`config.mk`:
```
export PLATFORM = asap7
export DESIGN_NAME = wb_port_arbiter
export DESIGN_NICKNAME = d
export VERILOG_FILES = /design/src/rtl/wb_port_arbiter.sv
export SDC_FILE = /design/constraint.sdc
export NUM_CORES = 1
export LEC_CHECK = 0
export ABC_AREA = 1
export BUFFER_PORTS_ARGS = -buffer_cell BUFx2_ASAP7_75t_R
export CAP_MARGIN = 20
export CORE_MARGIN = 1.2
export CORE_UTILIZATION = 50
export CORNER = TC
export DETAILED_ROUTE_END_ITERATION = 10
export PLACE_DENSITY = 0.91
export SETUP_SLACK_MARGIN = 2.0
export SKIP_CTS_REPAIR_TIMING = 1
export SYNTH_ARGS = -nofsm -noshare
export SYNTH_HDL_FRONTEND = slang
export SYNTH_SLANG_ARGS = --single-unit
```
`constraint.sdc`:
```
# times in ps, capacitances in fF
create_clock -name clk_in -period 270 [get_ports clk_in]
set_clock_uncertainty 15 [all_clocks]
set_input_delay 13.5 -clock clk_in [delete_from_list [all_inputs] [get_ports clk_in]]
set_output_delay 13.5 -clock clk_in [all_outputs]
set_load 2 [all_outputs]
```
`src/rtl/wb_port_arbiter.sv`:
```
// Register-file write-port arbiter: pipeline write-back always wins, crypto result bursts fill free cycles.
// Optional starvation guard (starve counter + FORCE stall state) enabled by defining WB_STARVE_GUARD_EN.
module wb_port_arbiter #(
    parameter int unsigned STARVE_LIMIT = 4
) (
    input  logic        clk_in,
    input  logic        rst_in,
    input  logic        wb_reg_wr_in,
    input  logic [3:0]  wb_addr_in,
    input  logic [15:0] wb_data_in,
    input  logic        cx_req_in,
    input  logic [3:0]  cx_base_addr_in,
    input  logic [2:0]  cx_len_in,
    input  logic [15:0] cx_data_in,
    output logic        cx_pop_out,
    output logic        cx_done_out,
    output logic        rf_wr_en_out,
    output logic [3:0]  rf_wr_addr_out,
    output logic [15:0] rf_wr_data_out,
    output logic        stall_out,
    output logic        busy_out,
    output logic [1:0]  state_dbg_out
);

    typedef enum logic [1:0] {
        ST_IDLE  = 2'd0,
`ifdef WB_STARVE_GUARD_EN
        ST_FORCE = 2'd2,
`endif
        ST_XFER  = 2'd1
    } state_t;

    state_t      state_q, state_d;
    logic [3:0]  base_q, base_d;
    logic [2:0]  len_q, len_d;
    logic [2:0]  idx_q, idx_d;
    logic        rf_wr_en_q, rf_wr_en_d;
    logic [3:0]  rf_wr_addr_q, rf_wr_addr_d;
    logic [15:0] rf_wr_data_q, rf_wr_data_d;
    logic        pop;
    logic        last;

`ifdef WB_STARVE_GUARD_EN
    localparam logic [3:0] STARVE_LIM_C = 4'(STARVE_LIMIT);
    logic [3:0]  starve_q, starve_d;
`endif

    // Handshake: cx_data_in is valid throughout a burst; cx_pop_out is the ready/consume
    // strobe, high in any cycle the write port is free while a burst is active.
    always_comb begin
        state_d      = state_q;
        base_d       = base_q;
        len_d        = len_q;
        idx_d        = idx_q;
        rf_wr_en_d   = 1'b0;
        rf_wr_addr_d = rf_wr_addr_q;
        rf_wr_data_d = rf_wr_data_q;
`ifdef WB_STARVE_GUARD_EN
        starve_d     = starve_q;
`endif
        pop  = (state_q != ST_IDLE) && !wb_reg_wr_in;
        last = pop && (idx_q == (len_q - 3'd1));

        if (wb_reg_wr_in) begin
            rf_wr_en_d   = 1'b1;
            rf_wr_addr_d = wb_addr_in;
            rf_wr_data_d = wb_data_in;
        end else if (pop) begin
            rf_wr_en_d   = 1'b1;
            rf_wr_addr_d = base_q + {1'b0, idx_q};
            rf_wr_data_d = cx_data_in;
        end

        if (pop) begin
            idx_d = idx_q + 3'd1;
        end

        case (state_q)
            ST_IDLE: begin
                if (cx_req_in && (cx_len_in != 3'd0)) begin
                    state_d = ST_XFER;
                    base_d  = cx_base_addr_in;
                    len_d   = (cx_len_in > 3'd4) ? 3'd4 : cx_len_in;
                    idx_d   = 3'd0;
                end
            end
            ST_XFER: begin
                if (last) begin
                    state_d = ST_IDLE;
                end
`ifdef WB_STARVE_GUARD_EN
                else if (pop) begin
                    starve_d = 4'd0;
                end else begin
                    starve_d = starve_q + 4'd1;
                    if ((starve_q + 4'd1) >= STARVE_LIM_C) begin
                        state_d = ST_FORCE;
                    end
                end
`endif
            end
`ifdef WB_STARVE_GUARD_EN
            ST_FORCE: begin
                if (last) begin
                    state_d = ST_IDLE;
                end
            end
`endif
            default: state_d = ST_IDLE;
        endcase

`ifdef WB_STARVE_GUARD_EN
        if (state_d == ST_IDLE) begin
            starve_d = 4'd0;
        end
`endif
    end

    always_ff @(posedge clk_in or posedge rst_in) begin
        if (rst_in) begin
            state_q      <= ST_IDLE;
            base_q       <= 4'd0;
            len_q        <= 3'd0;
            idx_q        <= 3'd0;
            rf_wr_en_q   <= 1'b0;
            rf_wr_addr_q <= 4'd0;
            rf_wr_data_q <= 16'd0;
        end else begin
            state_q      <= state_d;
            base_q       <= base_d;
            len_q        <= len_d;
            idx_q        <= idx_d;
            rf_wr_en_q   <= rf_wr_en_d;
            rf_wr_addr_q <= rf_wr_addr_d;
            rf_wr_data_q <= rf_wr_data_d;
        end
    end

`ifdef WB_STARVE_GUARD_EN
    always_ff @(posedge clk_in or posedge rst_in) begin
        if (rst_in) begin
            starve_q <= 4'd0;
        end else begin
            starve_q <= starve_d;
        end
    end

    assign stall_out = (state_q == ST_FORCE);
`else
    assign stall_out = 1'b0;
`endif

    assign cx_pop_out     = pop;
    assign cx_done_out    = last;
    assign rf_wr_en_out   = rf_wr_en_q;
    assign rf_wr_addr_out = rf_wr_addr_q;
    assign rf_wr_data_out = rf_wr_data_q;
    assign busy_out       = (state_q != ST_IDLE);
    assign state_dbg_out  = state_q;

endmodule

```
`asap7_excerpts/config.mk`:
```
# Excerpt of asap7/config.mk
# A value set with ?= is a default, which the design's own settings replace.
export DONT_USE_CELLS          = *x1p*_ASAP7* *xp*_ASAP7*
export DONT_USE_CELLS          += SDF* ICG*
export MIN_ROUTING_LAYER       ?= M2
export MIN_CLK_ROUTING_LAYER   ?= M4
export MAX_ROUTING_LAYER       ?= M7
```
`asap7_excerpts/tech.lef`:
```
# Excerpt of asap7/lef/asap7_tech_1x_201209.lef
LAYER M1
  TYPE ROUTING ;
  DIRECTION VERTICAL ;
  PITCH 0.036 ;
  WIDTH 0.018 ;
END M1
LAYER M2
  TYPE ROUTING ;
  DIRECTION HORIZONTAL ;
  WIDTH 0.018 ;
  PITCH 0.045 0.036 ;
END M2
LAYER M3
  TYPE ROUTING ;
  DIRECTION VERTICAL ;
  PITCH 0.036 ;
  WIDTH 0.018 ;
END M3
LAYER M4
  TYPE ROUTING ;
  DIRECTION HORIZONTAL ;
  PITCH 0.048 ;
  WIDTH 0.024 ;
END M4
LAYER M5
  TYPE ROUTING ;
  DIRECTION VERTICAL ;
  PITCH 0.048 ;
  WIDTH 0.024 ;
END M5
LAYER M6
  TYPE ROUTING ;
  DIRECTION HORIZONTAL ;
  PITCH 0.064 ;
  WIDTH 0.032 ;
END M6
LAYER M7
  TYPE ROUTING ;
  DIRECTION VERTICAL ;
  PITCH 0.064 ;
  WIDTH 0.032 ;
  TYPE ROUTING ;
  DIRECTION VERTICAL ;
END M7
# Excerpt of asap7/lef/asap7sc7p5t_28_R_1x_220121a.lef
SITE asap7sc7p5t
  CLASS CORE ;
  SIZE 0.054 BY 0.270 ;
END asap7sc7p5t
```
`asap7_excerpts/setRC.tcl`:
```
# Excerpt of asap7/setRC.tcl
# Resistance in kohm and capacitance in fF, per um of wire. Final timing uses extracted values instead.
set_layer_rc -layer M2 -resistance 4.62311E-02 -capacitance 1.84542E-01
set_layer_rc -layer M3 -resistance 3.63251E-02 -capacitance 1.53955E-01
set_layer_rc -layer M4 -resistance 2.03083E-02 -capacitance 1.89434E-01
set_layer_rc -layer M5 -resistance 1.93005E-02 -capacitance 1.71593E-01
set_layer_rc -layer M6 -resistance 1.18619E-02 -capacitance 1.76146E-01
set_layer_rc -layer M7 -resistance 1.25311E-02 -capacitance 1.47030E-01
set_wire_rc -signal -resistance 3.23151E-02 -capacitance 1.73323E-01
set_wire_rc -clock -resistance 5.13971E-02 -capacitance 1.44549E-01
```
`asap7_excerpts/cells.lib`:
```
/* Excerpt of the cell library that the flow read, with its values unchanged. It holds, for a
   selection of cell families, the type with the most total area after synthesis of run 1. Some
   cells of the worst setup path after layout of run 1 are included. Delay tables are given for some
   arcs of that path. Of an arc's conditions, only those that set its delay on the path are kept.
   The other tables are samples, cut to their first index points. Units and nominal conditions, the
   same in each file, are given once. Everything else is left out. */
/* asap7/lib/NLDM/asap7sc7p5t_AO_RVT_TT_nldm_211120.lib.gz */
library (asap7sc7p5t_AO_RVT_TT_nldm_211120) {
  delay_model : table_lookup;
  capacitive_load_unit (1,ff);
  leakage_power_unit : "1pW";
  time_unit : "1ps";
  voltage_unit : "1V";
  nom_temperature : 25;
  nom_voltage : 0.7;
  operating_conditions (PVT_0P7V_25C) {
    process : 1;
    temperature : 25;
    voltage : 0.7;
  }
  power_lut_template (power_template_7x7_x1) {
    variable_1 : input_transition_time;
    variable_2 : total_output_net_capacitance;
  }
  cell (AO22x1_ASAP7_75t_R) {
    area : 0.13122;
    leakage_power () {
      value : 109.675;
    }
    pin (Y) {
      direction : output;
      function : "(A1 * A2) + (B1 * B2)";
      max_capacitance : 46.08;
      internal_power () {
        related_pin : "B2";
        when : "(!A1 * !A2 * B1)";
        rise_power (power_template_7x7_x1) {
          index_1 ("5, 10");
          index_2 ("0.72, 1.44, 2.88");
          values ( \
            "0.103749, 0.108001, 0.112025", \
            "0.10092, 0.104738, 0.108852" \
          );
        }
      }
    }
    pin (A1) {
      direction : input;
      capacitance : 0.373286;
    }
    pin (A2) {
      direction : input;
      capacitance : 0.408576;
    }
    pin (B1) {
      direction : input;
      capacitance : 0.396932;
    }
    pin (B2) {
      direction : input;
      capacitance : 0.423442;
    }
  }
}
/* asap7/lib/NLDM/asap7sc7p5t_INVBUF_RVT_TT_nldm_220122.lib.gz */
library (asap7sc7p5t_INVBUF_RVT_TT_nldm_211120) {
  lu_table_template (delay_template_7x7_x1) {
    variable_1 : input_net_transition;
    variable_2 : total_output_net_capacitance;
  }
  cell (BUFx6f_ASAP7_75t_R) {
    area : 0.1458;
    pin (Y) {
      direction : output;
      function : "A";
      max_capacitance : 184.32;
      timing () {
        related_pin : "A";
        timing_sense : positive_unate;
        timing_type : combinational;
        cell_rise (delay_template_7x7_x1) {
          index_1 ("5, 10, 20, 40, 80, 160, 320");
          index_2 ("2.88, 5.76, 11.52, 23.04, 46.08, 92.16, 184.32");
          values ( \
            "14.6889, 17.1104, 21.3629, 29.3102, 44.8283, 75.684, 137.297", \
            "16.4199, 18.8364, 23.095, 31.0416, 46.5694, 77.4367, 139.047", \
            "19.7255, 22.1322, 26.3731, 34.3126, 49.7557, 80.5637, 142.182", \
            "24.7103, 27.1907, 31.4782, 39.4574, 54.9336, 85.8037, 147.427", \
            "31.5073, 34.1041, 38.4662, 46.4557, 61.9693, 92.7839, 154.335", \
            "40.4254, 43.3018, 47.886, 55.9021, 71.342, 102.21, 164.215", \
            "51.7087, 55.0676, 60.1395, 68.4044, 83.7605, 114.497, 176.085" \
          );
        }
      }
    }
    pin (A) {
      direction : input;
      capacitance : 1.20287;
    }
  }
  cell (INVx1_ASAP7_75t_R) {
    area : 0.04374;
    leakage_power () {
      value : 51.1588;
    }
    pin (Y) {
      direction : output;
      function : "!A";
      max_capacitance : 46.08;
    }
    pin (A) {
      direction : input;
      capacitance : 0.619928;
    }
  }
}
/* asap7/lib/NLDM/asap7sc7p5t_SEQ_RVT_TT_nldm_220123.lib */
library (asap7sc7p5t_SEQ_RVT_TT_nldm_220123) {
  power_lut_template (passive_power_template_7x1) {
    variable_1 : input_transition_time;
  }
  cell (DFFASRHQNx1_ASAP7_75t_R) {
    area : 0.37908;
    leakage_power () {
      value : 288.555;
    }
    pin (QN) {
      direction : output;
      function : "IQN";
      max_capacitance : 46.08;
    }
    pin (CLK) {
      direction : input;
      capacitance : 0.462899;
      internal_power () {
        when : "(!D * !RESETN * !SETN * !QN)";
        rise_power (passive_power_template_7x1) {
          index_1 ("5, 10");
          values ( \
            "0.267014, 0.264108" \
          );
        }
      }
    }
    pin (D) {
      direction : input;
      capacitance : 0.561679;
    }
    pin (RESETN) {
      direction : input;
      capacitance : 0.73979;
    }
    pin (SETN) {
      direction : input;
      capacitance : 1.07945;
    }
    ff (IQN,IQNN) {
      clear : "!SETN";
      clocked_on : "CLK";
      next_state : "!D";
      preset : "!RESETN";
    }
  }
}
/* asap7/lib/NLDM/asap7sc7p5t_SIMPLE_RVT_TT_nldm_211120.lib.gz */
library (asap7sc7p5t_SIMPLE_RVT_TT_nldm_211120) {
  lu_table_template (delay_template_7x7_x1) {
    variable_1 : input_net_transition;
    variable_2 : total_output_net_capacitance;
  }
  cell (AND2x2_ASAP7_75t_R) {
    area : 0.08748;
    pin (Y) {
      direction : output;
      function : "(A * B)";
      max_capacitance : 92.16;
      timing () {
        related_pin : "A";
        timing_sense : positive_unate;
        timing_type : combinational;
        cell_rise (delay_template_7x7_x1) {
          index_1 ("5, 10, 20, 40, 80, 160, 320");
          index_2 ("1.44, 2.88, 5.76, 11.52, 23.04, 46.08, 92.16");
          values ( \
            "19.6216, 23.2398, 29.5261, 41.2692, 64.2117, 109.877, 201.055", \
            "20.8447, 24.452, 30.7625, 42.4974, 65.4453, 111.108, 202.296", \
            "23.1758, 26.7769, 33.0713, 44.8158, 67.7661, 113.436, 204.627", \
            "27.0086, 30.6699, 37.0588, 48.8393, 71.7961, 117.465, 208.665", \
            "32.5151, 36.3332, 42.7729, 54.6231, 77.6868, 123.309, 214.527", \
            "39.8193, 43.8073, 50.371, 62.3047, 85.3801, 131.204, 222.435", \
            "48.5292, 52.9211, 59.8554, 71.9447, 95.0165, 140.764, 232.079" \
          );
        }
      }
    }
    pin (A) {
      direction : input;
      capacitance : 0.483326;
    }
    pin (B) {
      direction : input;
      capacitance : 0.526322;
    }
  }
  cell (NOR2x1_ASAP7_75t_R) {
    area : 0.08748;
    leakage_power () {
      value : 82.0628;
    }
    pin (Y) {
      direction : output;
      function : "(!A * !B)";
      max_capacitance : 46.08;
    }
    pin (A) {
      direction : input;
      capacitance : 1.00136;
    }
    pin (B) {
      direction : input;
      capacitance : 1.01718;
    }
  }
  cell (XOR2x2_ASAP7_75t_R) {
    area : 0.16038;
    pin (Y) {
      direction : output;
      function : "(A * !B) + (!A * B)";
      max_capacitance : 92.16;
      timing () {
        related_pin : "B";
        timing_sense : negative_unate;
        timing_type : combinational;
        when : "A";
        cell_rise (delay_template_7x7_x1) {
          index_1 ("5, 10, 20, 40, 80, 160, 320");
          index_2 ("1.44, 2.88, 5.76, 11.52, 23.04, 46.08, 92.16");
          values ( \
            "32.5345, 36.3248, 42.84, 54.7157, 77.7193, 123.356, 214.509", \
            "34.2749, 38.0655, 44.5554, 56.4433, 79.4343, 125.095, 216.234", \
            "37.7394, 41.5295, 48.0387, 59.902, 82.9035, 128.555, 219.702", \
            "43.6157, 47.4716, 53.9766, 65.8144, 88.7999, 134.452, 225.6", \
            "52.0016, 55.7896, 62.2897, 74.1808, 97.1982, 142.854, 233.986", \
            "63.9462, 67.7605, 74.2719, 86.1931, 109.219, 154.952, 246.014", \
            "81.2097, 85.0174, 91.5746, 103.507, 126.559, 172.199, 263.328" \
          );
        }
      }
    }
    pin (A) {
      direction : input;
      capacitance : 0.920837;
    }
    pin (B) {
      direction : input;
      capacitance : 0.972031;
    }
  }
}
```
======== Word level (Yosys, flattened, before mapping) ========
Index checks and enable logic that the tools add are counted.
word-level totals
  memory bits (read-only) ................. 0
  latch bits .............................. 0
  register bits ........................... 33
  memories ................................ 0
  output and inout bits ................... 27
  memory bits (writable) .................. 0
  word-level logic and storage cells ...... 38
  input port bits ......................... 47
cells by class
  multiplexer cells ....................... 13
  shifts and indexed selects .............. 0
  bitwise gates (word level) .............. 0
  order comparisons ....................... 1
  reductions and logical operators ........ 10
  $mul .................................... 0
  add/subtract/negate cells ............... 3
  div/mod/pow operators ................... 0
  equality and inequality tests ........... 4
operator list
  operator                                           count
  two-way mux 16 bit                                 2
  two-way mux 3 bit                                  4
  two-way mux 4 bit                                  2
  adder 4 x 3 -> 4 bit                               1
  two-way mux 2 bit                                  2
  != test 2 bit (second input constant)              2
  case mux 2 bit (2 select lines)                    1
  AND reduction 2 bit                                2
  nonzero test 2 bit                                 2
  adder 3 x 1 -> 3 bit (second input constant)       1
  == test 3 bit                                      1
  > comparator 3 bit (second input constant)         1
  logical AND 1 bit                                  3
  nonzero test 3 bit                                 1
  subtractor 3 x 1 -> 3 bit (second input constant)  1
  == test 2 x 1 -> 1 bit (second input constant)     1
  logical NOT 2 bit                                  1
  two-way mux 1 bit                                  2
  logical NOT 1 bit                                  1

======== Depth between registers and ports, before layout ========
Gate-level depths: netlist of run 1.
  depth after elaboration ................. 5
  depth in mapped cells ................... 6
  mapped depth without buffers ............ 5

======== Worst setup path before layout of run 1 ========
OpenSTA, ideal clock, no wires.
  path type ............................... reg-to-reg
  start point ............................. reg idx_q[0]
  end point ............................... reg rf_wr_addr_q[1], in the netlist rf_wr_addr_out[1]
  cell stages (with the launch flop) ...... 6
  path buffers ............................ 0
  data arrival time ....................... 201.0 ps
  library setup time ...................... 8.5 ps
  period minus slack after synthesis ...... 224.5 ps
  path slack .............................. 45.5 ps
  data required time ...................... 246.5 ps
  cells stage by stage .................... DFFASRHQNx1 -> NOR2x1 -> INVx1 -> FAx1 -> AO22x1 -> AO21x1
between the ends
  longest elaborated chain between the ends .. 3
RTL lines
  what                    RTL line  source
  start, declared         36        logic [2:0] idx_q, idx_d;
  start signal, assigned  132       idx_q <= idx_d;
  adder 4 x 3 -> 4 bit    70        rf_wr_addr_d = base_q + {1'b0, idx_q};
  two-way mux 4 bit       68        end else if (pop) begin
  two-way mux 4 bit       64        if (wb_reg_wr_in) begin
  end signal, assigned    134       rf_wr_addr_q <= rf_wr_addr_d;
  end, declared           38        logic [3:0] rf_wr_addr_q, rf_wr_addr_d;
Every way passes these cells. The select of a mux whose other input is x is not followed.
A chain may end at the register's enable or synchronous reset.

======== Worst setup path after layout of run 1 ========
  start point ............................. reg idx_q[2]
  end point ............................... out cx_done_out
between the ends
  longest elaborated chain between the ends .. 2
RTL lines
  what               RTL line  source
  == test 3 bit      62        last = pop && (idx_q == (len_q - 3'd1));
  logical AND 1 bit  62
  end, declared      16        output logic cx_done_out,
Every way passes these cells.

======== The excerpt's cells in the synthesized netlist of run 1 ========
instances and area
  library cell                   count  area (sq um)
  DFFASRHQNx1                    32     12.131
  AO22x1                         18     2.362
  INVx1                          31     1.356
  NOR2x1                         14     1.225
  XOR2x2                         5      0.802
  AND2x2                         5      0.437
  BUFx6f                         2      0.292
  types not in the excerpt (23)  61     6.240
  all cells                      168    24.844

======== Worst setup path after layout of run 1, arc by arc ========
Extracted parasitics: loads include the wires, and delays are computed at the effective capacitance, not at the whole load.
launch
  path type ............................... reg-to-output
  launch clock arrival .................... 49.1 ps
arcs
  library cell  timing arc  edges       input wire delay (ps)  input slew (ps)  fanout  load capacitance (fF)  cell delay (ps)
  DFFASRHQNx1   CLK->QN     rise->fall  0.0                    26.9             3       2.91                   74.3
  XOR2x2        B->Y        fall->rise  0.3                    38.7             1       0.97                   41.9
  XOR2x2        A->Y        rise->fall  0.1                    10.9             1       1.05                   27.1
  NOR2x1        B->Y        fall->rise  0.0                    10.4             2       1.77                   14.1
  AND2x2        A->Y        rise->rise  0.2                    20.3             1       1.25                   22.7
  BUFx6f        A->Y        rise->rise  0.1                    10.9             1       2.26                   16.1
end of the path
  data arrival time ....................... 246.4 ps
  data required time ...................... 241.5 ps
  path slack .............................. -4.9 ps

==> Implementation_results.wiki, run 1 <==
{| class="wikitable"
! Metric !! Value
|-
| Status || finished, violations left
|-
| Violated checks || setup timing
|-
| Critical Path Slowest Stage Cell || DFFASRHQNx1_ASAP7_75t_R
|-
| Ports placed on the boundary || 74
|-
| CP Max Fanout || 3
|-
| M4 wire length || 103 µm
|-
| Count of distinct cell types in the synthesized netlist || 30
|-
| Worst voltage drop across the vdd grid || 4730 µV
|-
| Synth area leaders || DFFASRHQNx1_ASAP7_75t_R, AO22x1_ASAP7_75t_R, AO21x1_ASAP7_75t_R
|-
| Hold_ws || 3.80 ps
|-
| Hold Vio Cnt, Final || 0
|-
| Chip width || 9.45 µm
|-
| Worst Slack Setup Final || -4.94 ps
|-
| Flop-to-flop setup slack || 11 ps
|-
| Worst slew margin relative to its limit || 0.679
|-
| Total leakage power || 27.9 nW
|-
| Crit Reg-Reg Startpoint || state_dbg_out[0]
|-
| Kind of end point of the critical path || output pin
|-
| Antenna Violating Nets Remaining || 0
|-
| Net count reported at finish || 423
|-
| Number of max-capacitance violations reported || 0
|-
| Post-route non-filler standard cell count || 425
|-
| Drt first-iter violations || 36
|-
| Clock tree from TritonCTS || done
|-
| Length of routed wiring on M2 || 234 µm
|-
| Via count of the first global-routing pass || 1720
|-
| End of the worst register-to-register path || rf_wr_data_out[5]
|-
| Number of H-tree branching levels || 2
|-
| Largest net degree at the start of global routing || 33
|-
| Most common cell after layout, fill and taps aside || BUFx2_ASAP7_75t_R
|-
| Worst path required time || 242 ps
|-
| Routability cong. || 0.539
|-
| Period utilization || 1.02
|-
| Signed area change from the synthesized netlist to the final layout || 63.1%
|-
| Half-perimeter wire length after placement || 398 µm
|-
| Clock latency of the later-clocked register in the worst-skew pair || 51 ps
|-
| Fraction of synthesized cell area taken by the top area cell type || 0.488
|-
| Height of the chip || 9.45 µm
|-
| Max stage delay on crit path || 74 ps
|-
| Total placed cells including tap cells || 314
|-
| Amount of wire on M3 after detailed routing || 358 µm
|-
| Post-route DRC || 0
|-
| Arr. time, crit path || 246 ps
|-
| Antenna cells || 0
|-
| Wire length of the first global-routing pass || 799 µm
|-
| Hold WC Path Type || in2reg
|-
| Synthesized area per cell || 0.148 µm²
|-
| Proportion of register bits with asynchronous set or reset after synthesis || 1.00
|-
| Kind of start point of the critical path || flip-flop
|-
| Worst Path Class, Setup || reg2out
|-
| Cells traversed along the worst timing path || XOR2x2 > XOR2x2 > NOR2x1 > AND2x2 > BUFx6f
|-
| Per-cell via count in the routed design || 5.80
|-
| Post-route minimum period || 275 ps
|-
| PwrDens || 18200 nW/µm²
|-
| RSZ-0062 raised after global routing || yes
|-
| Sink count of the clock tree || 32
|-
| Post-Syn Instances || 168
|-
| Sequential fraction of the synthesis area || 0.488
|-
| Crit path launch || idx_q[2]
|-
| CTS clock-pin slew for the worst setup and hold paths || 31 ps
|-
| Transition time of the tightest slew-check pin || 103 ps
|-
| Number of fill cells || 166
|-
| Number of flip-flops and latches in the synthesized netlist || 32
|-
| Worst setup path end || cx_done_out
|-
| Final Slew Violations || 0
|-
| Clock Tree Root || BUFx2_ASAP7_75t_R
|-
| GRT overflow || 0
|-
| Post-route cell area || 40.5 µm²
|-
| Setup total negative slack || -4.94 ps
|-
| Fraction of final layout cells sized beyond drive strength 1 || 0.560
|-
| Starting utilization of the core area || 0.528
|-
| Most common flop cell mapped by yosys || DFFASRHQNx1_ASAP7_75t_R
|-
| Number of I/O port buffers || 71
|-
| Achievable Freq || 3640 MHz
|-
| Placement Rows || 25
|-
| Core Area || 47.0 µm²
|-
| Endpoints failing setup || 1
|-
| Cell accounting for the most synthesized area || DFFASRHQNx1_ASAP7_75t_R
|-
| Highest-count cells in the layout ignoring fill and taps || BUFx2_ASAP7_75t_R, DFFASRHQNx1_ASAP7_75t_R, TIEHIx1_ASAP7_75t_R
|-
| Total standard cell area after synthesis || 24.8 µm²
|-
| Die footprint || 89.3 µm²
|-
| Highest metal used || M5
|-
| WL final || 747 µm
|-
| Detailed-router iteration count before antenna repair || 3
|-
| Instance area after placement || 32.1 µm²
|-
| Final routed wire length divided by cell count || 1.76 µm
|-
| Global-route usage over all layers || 0.0713
|-
| Yosys warnings || 1
|-
| Library cell appearing most often on the critical path || XOR2x2_ASAP7_75t_R
|-
| Maximum buffer depth of the clock tree || 2
|-
| Depth of the most critical reg-to-reg path || 6
|-
| Total via count in the routed design || 2465
|-
| Number of buffers inserted during clock tree synthesis || 5
|}
==> synthesized netlist by cell type (2+ instances only) <==
| cell | number |
|---|---|
| AND2x2_ASAP7_75t_R | 5 |
| AO21x1_ASAP7_75t_R | 19 |
| AO21x2_ASAP7_75t_R | 5 |
| AO22x1_ASAP7_75t_R | 18 |
| BUFx2_ASAP7_75t_R | 6 |
| BUFx6f_ASAP7_75t_R | 2 |
| DFFASRHQNx1_ASAP7_75t_R | 32 |
| INVx1_ASAP7_75t_R | 31 |
| NAND2x1_ASAP7_75t_R | 4 |
| NOR2x1_ASAP7_75t_R | 14 |
| NOR2x2_ASAP7_75t_R | 3 |
| OA21x2_ASAP7_75t_R | 2 |
| OAI21x1_ASAP7_75t_R | 5 |
| OR3x1_ASAP7_75t_R | 2 |
| XOR2x2_ASAP7_75t_R | 5 |
==> cell families (layout without fill, tap and decap cells) <==
family                   Yosys count  after routing  synth area share
XOR/XNOR                           6              6            0.0387
AND/OR/NAND/NOR                   33             33             0.129
other                              2             34           0.00352
AO/OA/AOI/OAI                     52             52             0.231
buffers and inverters             42            217             0.102
adder cells (fa/ha/maj)            1              1           0.00822
flip-flops                        32             32             0.488
==> stage by stage <==
stage	power [mW]	setup WS (ps)	util
after detailed placement	0.561	34.1	0.682
after global routing	0.764	-14.9	0.862
after global placement	0.555	36.6	0.682
after floorplan	0.502	45.5	-
after CTS	0.647	-24.5	0.697
final	0.738	-4.94	0.862
==> critical path, delay by kind of cell (launching register included) <==
| kind | cells | cell delay (ps) |
|---|---|---|
| XOR/XNOR | 2 | 69 |
| AND/OR/NAND/NOR | 2 | 37 |
| flip-flops | 1 | 74 |
| buffers and inverters | 1 | 16 |
==> power breakdown <==
part	leakage [nW]	internal [mW]	switching, mW	total (mW)
Combinational	21.5	0.222	0.191	0.413
Clock	0.819	0.0435	0.0457	0.0892
Sequential	5.56	0.199	0.0372	0.236
==> area by class of cell <==
type / instances / area, µm² / share of cell area
Tap cell: 50 / 1.46 / 0.0360
Inverter: 32 / 1.44 / 0.0356
Clock buffer: 7 / 0.714 / 0.0176
Multi-Input combinational cell: 92 / 10.1 / 0.249
Tie cell: 34 / 1.49 / 0.0367
Timing Repair Buffer: 178 / 13.2 / 0.326
Sequential cell: 32 / 12.1 / 0.299
==> layer usage <==
layer  vias up  track usage
M7           -            0
M6           0            0
M5           0       0.0387
M4          46       0.0313
M3         238        0.121
M2        1267        0.163
M1         914            -
==> worst min path at each step <==
stage	end	depth (start not counted)	startpoint
after CTS	rf_wr_data_out[15]	2	wb_data_in[15]
after detailed placement	rf_wr_data_out[5]	2	wb_data_in[5]
after global placement	rf_wr_data_out[9]	2	wb_data_in[9]
final	idx_q[0]	4	cx_req_in
after global routing	len_q[2]	4	cx_len_in[2]
after floorplan	rf_wr_addr_out[3]	2	wb_addr_in[3]
==> sequential cells by signal, summed over array words and instances (netlist names) <==
| signal | flops |
|---|---|
| base_q | 4 |
| idx_q | 3 |
| len_q | 3 |
| rf_wr_addr_out | 4 |
| rf_wr_data_out | 16 |
| rf_wr_en_out | 1 |
| state_dbg_out | 1 |
(Power assumes the default switching activity.)
==> inputs of run 2 (changes only) <==
--- a/config.mk
+++ b/config.mk
@@ -5,11 +5,9 @@
 export SDC_FILE = /design/constraint.sdc
 export NUM_CORES = 1
 export LEC_CHECK = 0
-export ABC_AREA = 1
 export BUFFER_PORTS_ARGS = -buffer_cell BUFx2_ASAP7_75t_R
-export CAP_MARGIN = 20
 export CORE_MARGIN = 1.2
-export CORE_UTILIZATION = 50
+export CORE_UTILIZATION = 51
 export CORNER = TC
 export DETAILED_ROUTE_END_ITERATION = 10
 export PLACE_DENSITY = 0.91
==> run 2 against run 1 <==
Effect of this change: the run still ends with setup timing unresolved; critical path depth is 1 lower; worst setup slack worse by 0.75 ps; count of clock-buffer cells in the layout stayed put; sequential power is 4% lower; maximum frequency is 0.27% lower; clock power is 7.0% higher; core utilization is 0.46 points lower; via count is 10% higher; sequential share of layout area is 1.9 points lower; cell count is 8.5% higher; power is 6.4% higher; hold slack worse by 2.1 ps; critical path type unchanged; critical endpoint unchanged; largest cell class unchanged.
==> Implementation_results.wiki, run 2 <==
{| class="wikitable"
! Metric !! Value
|-
| Most common cell after layout, fill and taps aside || BUFx2_ASAP7_75t_R
|-
| Via count of the first global-routing pass || 2085
|-
| Fraction of synthesized cell area taken by the top area cell type || 0.450
|-
| Antenna Violating Nets Remaining || 0
|-
| Cell accounting for the most synthesized area || DFFASRHQNx1_ASAP7_75t_R
|-
| Die footprint || 93.5 µm²
|-
| Status || finished, violations left
|-
| Ports placed on the boundary || 74
|-
| Proportion of register bits with asynchronous set or reset after synthesis || 1.00
|-
| Half-perimeter wire length after placement || 450 µm
|-
| Routability cong. || 0.565
|-
| Core Area || 50.4 µm²
|-
| Library cell with the highest instance count after synthesis || AND2x2_ASAP7_75t_R
|-
| Max stage delay on crit path || 79 ps
|-
| Number of flip-flops and latches in the synthesized netlist || 32
|-
| Post-route cell area || 43.2 µm²
|-
| Critical Path Slowest Stage Cell || DFFASRHQNx1_ASAP7_75t_R
|-
| Drt first-iter violations || 44
|-
| Post-route non-filler standard cell count || 461
|-
| CP Max Fanout || 4
|-
| Kind of start point of the critical path || flip-flop
|-
| Synthesized area per cell || 0.135 µm²
|-
| Hold WC Path Type || in2reg
|-
| WL final || 790 µm
|-
| Final routed wire length divided by cell count || 1.71 µm
|-
| Number of H-tree branching levels || 2
|-
| Detailed-router iteration count before antenna repair || 4
|-
| Kind of end point of the critical path || output pin
|-
| Height of the chip || 9.67 µm
|-
| Clock network fraction of total power || 0.122
|-
| Per-cell via count in the routed design || 5.91
|-
| Sink count of the clock tree || 32
|-
| Final Slew Violations || 0
|-
| Total via count in the routed design || 2723
|-
| Starting utilization of the core area || 0.534
|-
| Fraction of final layout cells sized beyond drive strength 1 || 0.619
|-
| Commonest cells post-synth || AND2x2_ASAP7_75t_R, AO21x1_ASAP7_75t_R, DFFASRHQNx1_ASAP7_75t_R
|-
| Cells traversed along the worst timing path || XOR2x2 > XNOR2x1 > OA211x2 > BUFx6f
|-
| PwrDens || 18200 nW/µm²
|-
| Number of max-capacitance violations reported || 0
|-
| Worst Path Class, Setup || reg2out
|-
| Synth area leaders || DFFASRHQNx1_ASAP7_75t_R, AND2x2_ASAP7_75t_R, AO21x1_ASAP7_75t_R
|-
| Number of I/O port buffers || 71
|-
| Hold_ws || 1.65 ps
|-
| RSZ-0062 raised after global routing || yes
|-
| Transition time of the tightest slew-check pin || 100 ps
|-
| Chip width || 9.67 µm
|-
| Final core area utilization || 0.857
|-
| Worst voltage drop across the vdd grid || 5370 µV
|-
| Arr. time, crit path || 247 ps
|-
| Maximum buffer depth of the clock tree || 2
|-
| Switching power share of the total || 0.363
|-
| Post-route DRC || 0
|-
| Achievable Freq || 3630 MHz
|-
| Violated checks || setup timing
|-
| GRT overflow || 0
|-
| Total standard cell area after synthesis || 26.9 µm²
|-
| Clock Tree Root || BUFx2_ASAP7_75t_R
|-
| P_int || 500 µW
|-
| Max FFs per register || 16
|-
| Comb power frac || 0.589
|-
| Clock latency of the later-clocked register in the worst-skew pair || 52 ps
|-
| Net count reported at finish || 456
|-
| Worst Slack Setup Final || -5.69 ps
|-
| Yosys warnings || 1
|-
| Total leakage power || 32.3 nW
|-
| Sequential fraction of the synthesis area || 0.450
|-
| Highest-count cells in the layout ignoring fill and taps || BUFx2_ASAP7_75t_R, AND2x2_ASAP7_75t_R, AO21x1_ASAP7_75t_R
|-
| Worst slew margin relative to its limit || 0.687
|-
| Worst path required time || 242 ps
|-
| Post-layout total power || 785 µW
|-
| Largest net degree at the start of global routing || 33
|-
| Instance area after placement || 34.5 µm²
|-
| Count of distinct cell types in the synthesized netlist || 30
|-
| Total placed cells including tap cells || 347
|-
| Area taken by flip-flops and latches || 12.1 µm²
|-
| Endpoints failing setup || 2
|-
| Period utilization || 1.02
|-
| Signed area change from the synthesized netlist to the final layout || 60.4%
|-
| Post-route minimum period || 276 ps
|-
| Clock tree from TritonCTS || done
|-
| Net switching power of the design || 285 µW
|-
| Placement Rows || 26
|-
| Wire length of the first global-routing pass || 897 µm
|-
| CTS clock-pin slew for the worst setup and hold paths || 32 ps
|-
| Global-route usage over all layers || 0.0773
|-
| Number of buffers inserted during clock tree synthesis || 5
|-
| Hold Vio Cnt, Final || 0
|-
| Antenna cells || 0
|-
| Post-Syn Instances || 199
|-
| Number of fill cells || 178
|-
| Area of the multi-input gates || 12.3 µm²
|-
| Flop pwr share || 0.290
|-
| Most common flop cell mapped by yosys || DFFASRHQNx1_ASAP7_75t_R
|}
-- run 2: cells by family (layout without fill, tap and decap cells) --
logic type | after synthesis | count (layout) | synth area share
compound gates | 53 | 53 | 0.195
xor+xnor | 7 | 7 | 0.0422
fa+ha+maj | 1 | 1 | 0.00758
buf+inv | 42 | 220 | 0.0915
flops | 32 | 32 | 0.450
other cells | 2 | 34 | 0.00325
simple gates | 62 | 62 | 0.210
-- run 2: layout make-up --
cell class,count,share of cell area
multi-input combinational,123,0.284
clock buffer,7,0.0165
timing repair buffer,185,0.320
sequential,32,0.281
tap,52,0.0351
tie,34,0.0344
clock inverter,1,0.00169
inverter,27,0.0277
-- run 2: critical path, delay by kind of cell (launching register included) --
family	cells	cell delay, ps
flops	1	79
xor+xnor	2	66
compound gates	1	30
buf+inv	1	18
-- run 2: power groups by stage --
stage	registers [mW]	logic, mW	clock network, mW
floorplan	0.232	0.304	0
global placement	0.237	0.359	0
detailed placement	0.239	0.363	0
CTS	0.235	0.364	0.0950
finish	0.227	0.462	0.0954
global route	0.230	0.478	0.0995
-- run 2: metrics by stage --
step,setup TNS (ps),worst slack [ps]
floorplan,0,14.4
global placement,0,24.2
detailed placement,0,22.1
CTS,-60.8,-31.8
global route,-15.7,-12.0
finish,-8.46,-5.69
-- run 2: worst paths after layout --
path	from	to	slack, ps	cells past startpoint
worst min-delay path	cx_req_in	len_q[2]	2	4
worst min register to register	len_q[2]	len_q[2]	56	2
worst max-delay path	idx_q[2]	cx_done_out	-6	4
max in group asynchronous	rst_in	idx_q[1]	195	5
worst max register to register	state_dbg_out[0]	idx_q[2]	-3	6
min in group asynchronous	rst_in	rf_wr_data_out[15]	13	5
-- run 2: layer usage --
metal | wire [µm] | vias to the layer above | global-route usage | share of wire
M2 | 253 | 1432 | 0.148 | 0.32
M3 | 386 | 240 | 0.158 | 0.49
M4 | 115 | 40 | 0.0405 | 0.15
M5 | 34 | 0 | 0.0300 | 0.043
M1 | - | 1011 | - | -
M6 | 0 | 0 | 0 | 0
M7 | 0 | - | 0 | 0
==> inputs of run 3 (changes only) <==
--- a/config.mk
+++ b/config.mk
@@ -7,10 +7,11 @@
 export LEC_CHECK = 0
 export BUFFER_PORTS_ARGS = -buffer_cell BUFx2_ASAP7_75t_R
 export CORE_MARGIN = 1.2
-export CORE_UTILIZATION = 51
+export CORE_UTILIZATION = 53
 export CORNER = TC
+export CTS_BUF_LIST = BUFx2_ASAP7_75t_R
 export DETAILED_ROUTE_END_ITERATION = 10
-export PLACE_DENSITY = 0.91
+export PLACE_DENSITY = 0.94
 export SETUP_SLACK_MARGIN = 2.0
 export SKIP_CTS_REPAIR_TIMING = 1
 export SYNTH_ARGS = -nofsm -noshare
==> run 3 against run 2 <==
Effect of this change: the run still ends with setup timing unresolved; final area is 1.4% lower; sequential power is 2% higher; global-route usage is 0.32 points higher; core utilization is 3.5 points higher; sequential share of layout area is 0.40 points higher; sequential cell count stayed put; count of clock-buffer cells in the layout is 2 lower; worst setup slack worse by 7.9 ps; cell count is 1.1% lower; hold slack better by 3.5 ps; highest routed layer unchanged.
==> Implementation_results.wiki, run 3 (same netlist as run 2, synthesis figures left out) <==
{| class="wikitable"
! Metric !! Value
|-
| Status || finished, violations left
|-
| Violated checks || setup timing
|-
| Period utilization || 1.05
|-
| Pre-CTS worst setup slack || 20.4 ps
|-
| Crit path launch || idx_q[2]
|-
| Routability cong. || 0.545
|-
| Fraction of final layout cells sized beyond drive strength 1 || 0.613
|-
| CTS clock-pin slew for the worst setup and hold paths || 30 ps
|-
| WL final || 855 µm
|-
| PwrDens || 17300 nW/µm²
|-
| Sink count of the clock tree || 32
|-
| Per-cell via count in the routed design || 6.09
|-
| Arr. time, crit path || 255 ps
|-
| Number of H-tree branching levels || 2
|-
| Highest-count cells in the layout ignoring fill and taps || BUFx2_ASAP7_75t_R, AND2x2_ASAP7_75t_R, AO21x1_ASAP7_75t_R
|-
| Post-route DRC || 0
|-
| Post-route cell area || 42.6 µm²
|-
| Worst hold path stage count || 4
|-
| Crit Reg-Reg Startpoint || idx_q[1]
|-
| Final core area utilization || 0.893
|-
| Placement Rows || 25
|-
| Clock Tree Root || BUFx2_ASAP7_75t_R
|-
| Clock tree from TritonCTS || done
|-
| Number of max-capacitance violations reported || 0
|-
| Signed area change from the synthesized netlist to the final layout || 58.2%
|-
| Worst path required time || 242 ps
|-
| Worst Slack Setup Final || -13.5 ps
|-
| Number of I/O port buffers || 71
|-
| Kind of start point of the critical path || flip-flop
|-
| CP Max Fanout || 5
|-
| Maximum buffer depth of the clock tree || 2
|-
| End of the worst register-to-register path || rf_wr_addr_out[2]
|-
| Transition time of the tightest slew-check pin || 96.7 ps
|-
| Endpoint of the worst hold path || rf_wr_addr_out[2]
|-
| Kind of end point of the critical path || output pin
|-
| Hold WC Path Type || in2reg
|-
| Worst voltage drop across the vdd grid || 4800 µV
|-
| Post-route minimum period || 284 ps
|-
| Half-perimeter wire length after placement || 439 µm
|-
| Total leakage power || 31.4 nW
|-
| Detailed-router iteration count before antenna repair || 3
|-
| Origin of the worst min-delay path || wb_addr_in[2]
|-
| Max FFs per register || 16
|-
| Total via count in the routed design || 2775
|-
| Core Area || 47.7 µm²
|-
| Max stage delay on crit path || 83 ps
|-
| Hold_ws || 5.18 ps
|-
| Clock latency of the later-clocked register in the worst-skew pair || 52 ps
|-
| Drt first-iter violations || 59
|-
| Achievable Freq || 3530 MHz
|-
| Flop-to-flop setup slack || 9 ps
|-
| Antenna cells || 0
|-
| Die footprint || 90.8 µm²
|-
| Global-route usage over all layers || 0.0806
|-
| Antenna Violating Nets Remaining || 0
|-
| Area taken by flip-flops and latches || 12.1 µm²
|-
| Number of fill cells || 154
|-
| Via count of the first global-routing pass || 2026
|-
| Wire length of the first global-routing pass || 913 µm
|-
| Starting utilization of the core area || 0.564
|-
| Chip width || 9.53 µm
|-
| Worst slew margin relative to its limit || 0.698
|-
| Critical path depth || 4
|-
| Worst Path Class, Setup || reg2out
|-
| Critical Path Slowest Stage Cell || DFFASRHQNx1_ASAP7_75t_R
|-
| Area of the multi-input gates || 12.3 µm²
|-
| Depth of the most critical reg-to-reg path || 5
|-
| RSZ-0062 raised after global routing || yes
|-
| Final routed wire length divided by cell count || 1.88 µm
|-
| Most common cell after layout, fill and taps aside || BUFx2_ASAP7_75t_R
|-
| Height of the chip || 9.53 µm
|-
| Ports placed on the boundary || 74
|-
| Number of buffers inserted during clock tree synthesis || 5
|-
| Cells traversed along the worst timing path || XOR2x2 > XNOR2x1 > OA211x2 > BUFx6f
|-
| Net count reported at finish || 454
|-
| Largest net degree at the start of global routing || 33
|-
| Endpoints failing setup || 1
|-
| GRT overflow || 0
|-
| Category of cells accounting for the largest share of critical-path delay || flip-flops
|-
| Instance area after placement || 34.4 µm²
|-
| Sum of buffers and inverters on the critical path || 1
|-
| Final Slew Violations || 0
|-
| Hold Vio Cnt, Final || 0
|}
## run 3: worst max path at each step
stage / slack [ps] / end
floorplan: 14 / rf_wr_addr_out[2]
global placement: 24 / rf_wr_addr_out[2]
detailed placement: 20 / rf_wr_addr_out[2]
CTS: -25 / cx_done_out
global route: -20 / cx_done_out
finish: -14 / cx_done_out
## run 3: report_power, final
group / internal [mW] / switching (mW) / total [mW]
registers: 0.195 / 0.0367 / 0.232
clock network: 0.0208 / 0.0480 / 0.0688
logic: 0.245 / 0.193 / 0.438
## run 3: per-stage QoR
stage | total power [mW] | std cells | TNS (ps)
after floorplan | 0.536 | 231 | 0
after global placement | 0.594 | 345 | 0
after detailed placement | 0.600 | 345 | 0
after CTS | 0.665 | 352 | -24.7
after global routing | 0.761 | 456 | -20.3
final | 0.739 | 456 | -13.5
## run 3: per-layer routing
layer / part of all wire / wire length, µm / GRT usage
M7: 0 / 0 / 0
M6: 0 / 0 / 0
M5: 0.054 / 46 / 0.0404
M4: 0.15 / 129 / 0.0311
M3: 0.51 / 440 / 0.157
M2: 0.28 / 239 / 0.167
## run 3: tightest hold or removal path: stages
cell and delay [ps]:
BUFx2_ASAP7_75t_R 15, BUFx2_ASAP7_75t_R 18, BUFx2_ASAP7_75t_R 18, AO221x1_ASAP7_75t_R 26
## run 3: final cells by class
cell class | instances | area share
inverters | 27 | 0.0277
clock buffers | 5 | 0.00855
tie cells | 34 | 0.0349
flip-flops and latches | 32 | 0.285
clock inverters | 2 | 0.00274
repair buffers | 183 | 0.320
well taps | 50 | 0.0342
multi-input cells | 123 | 0.288
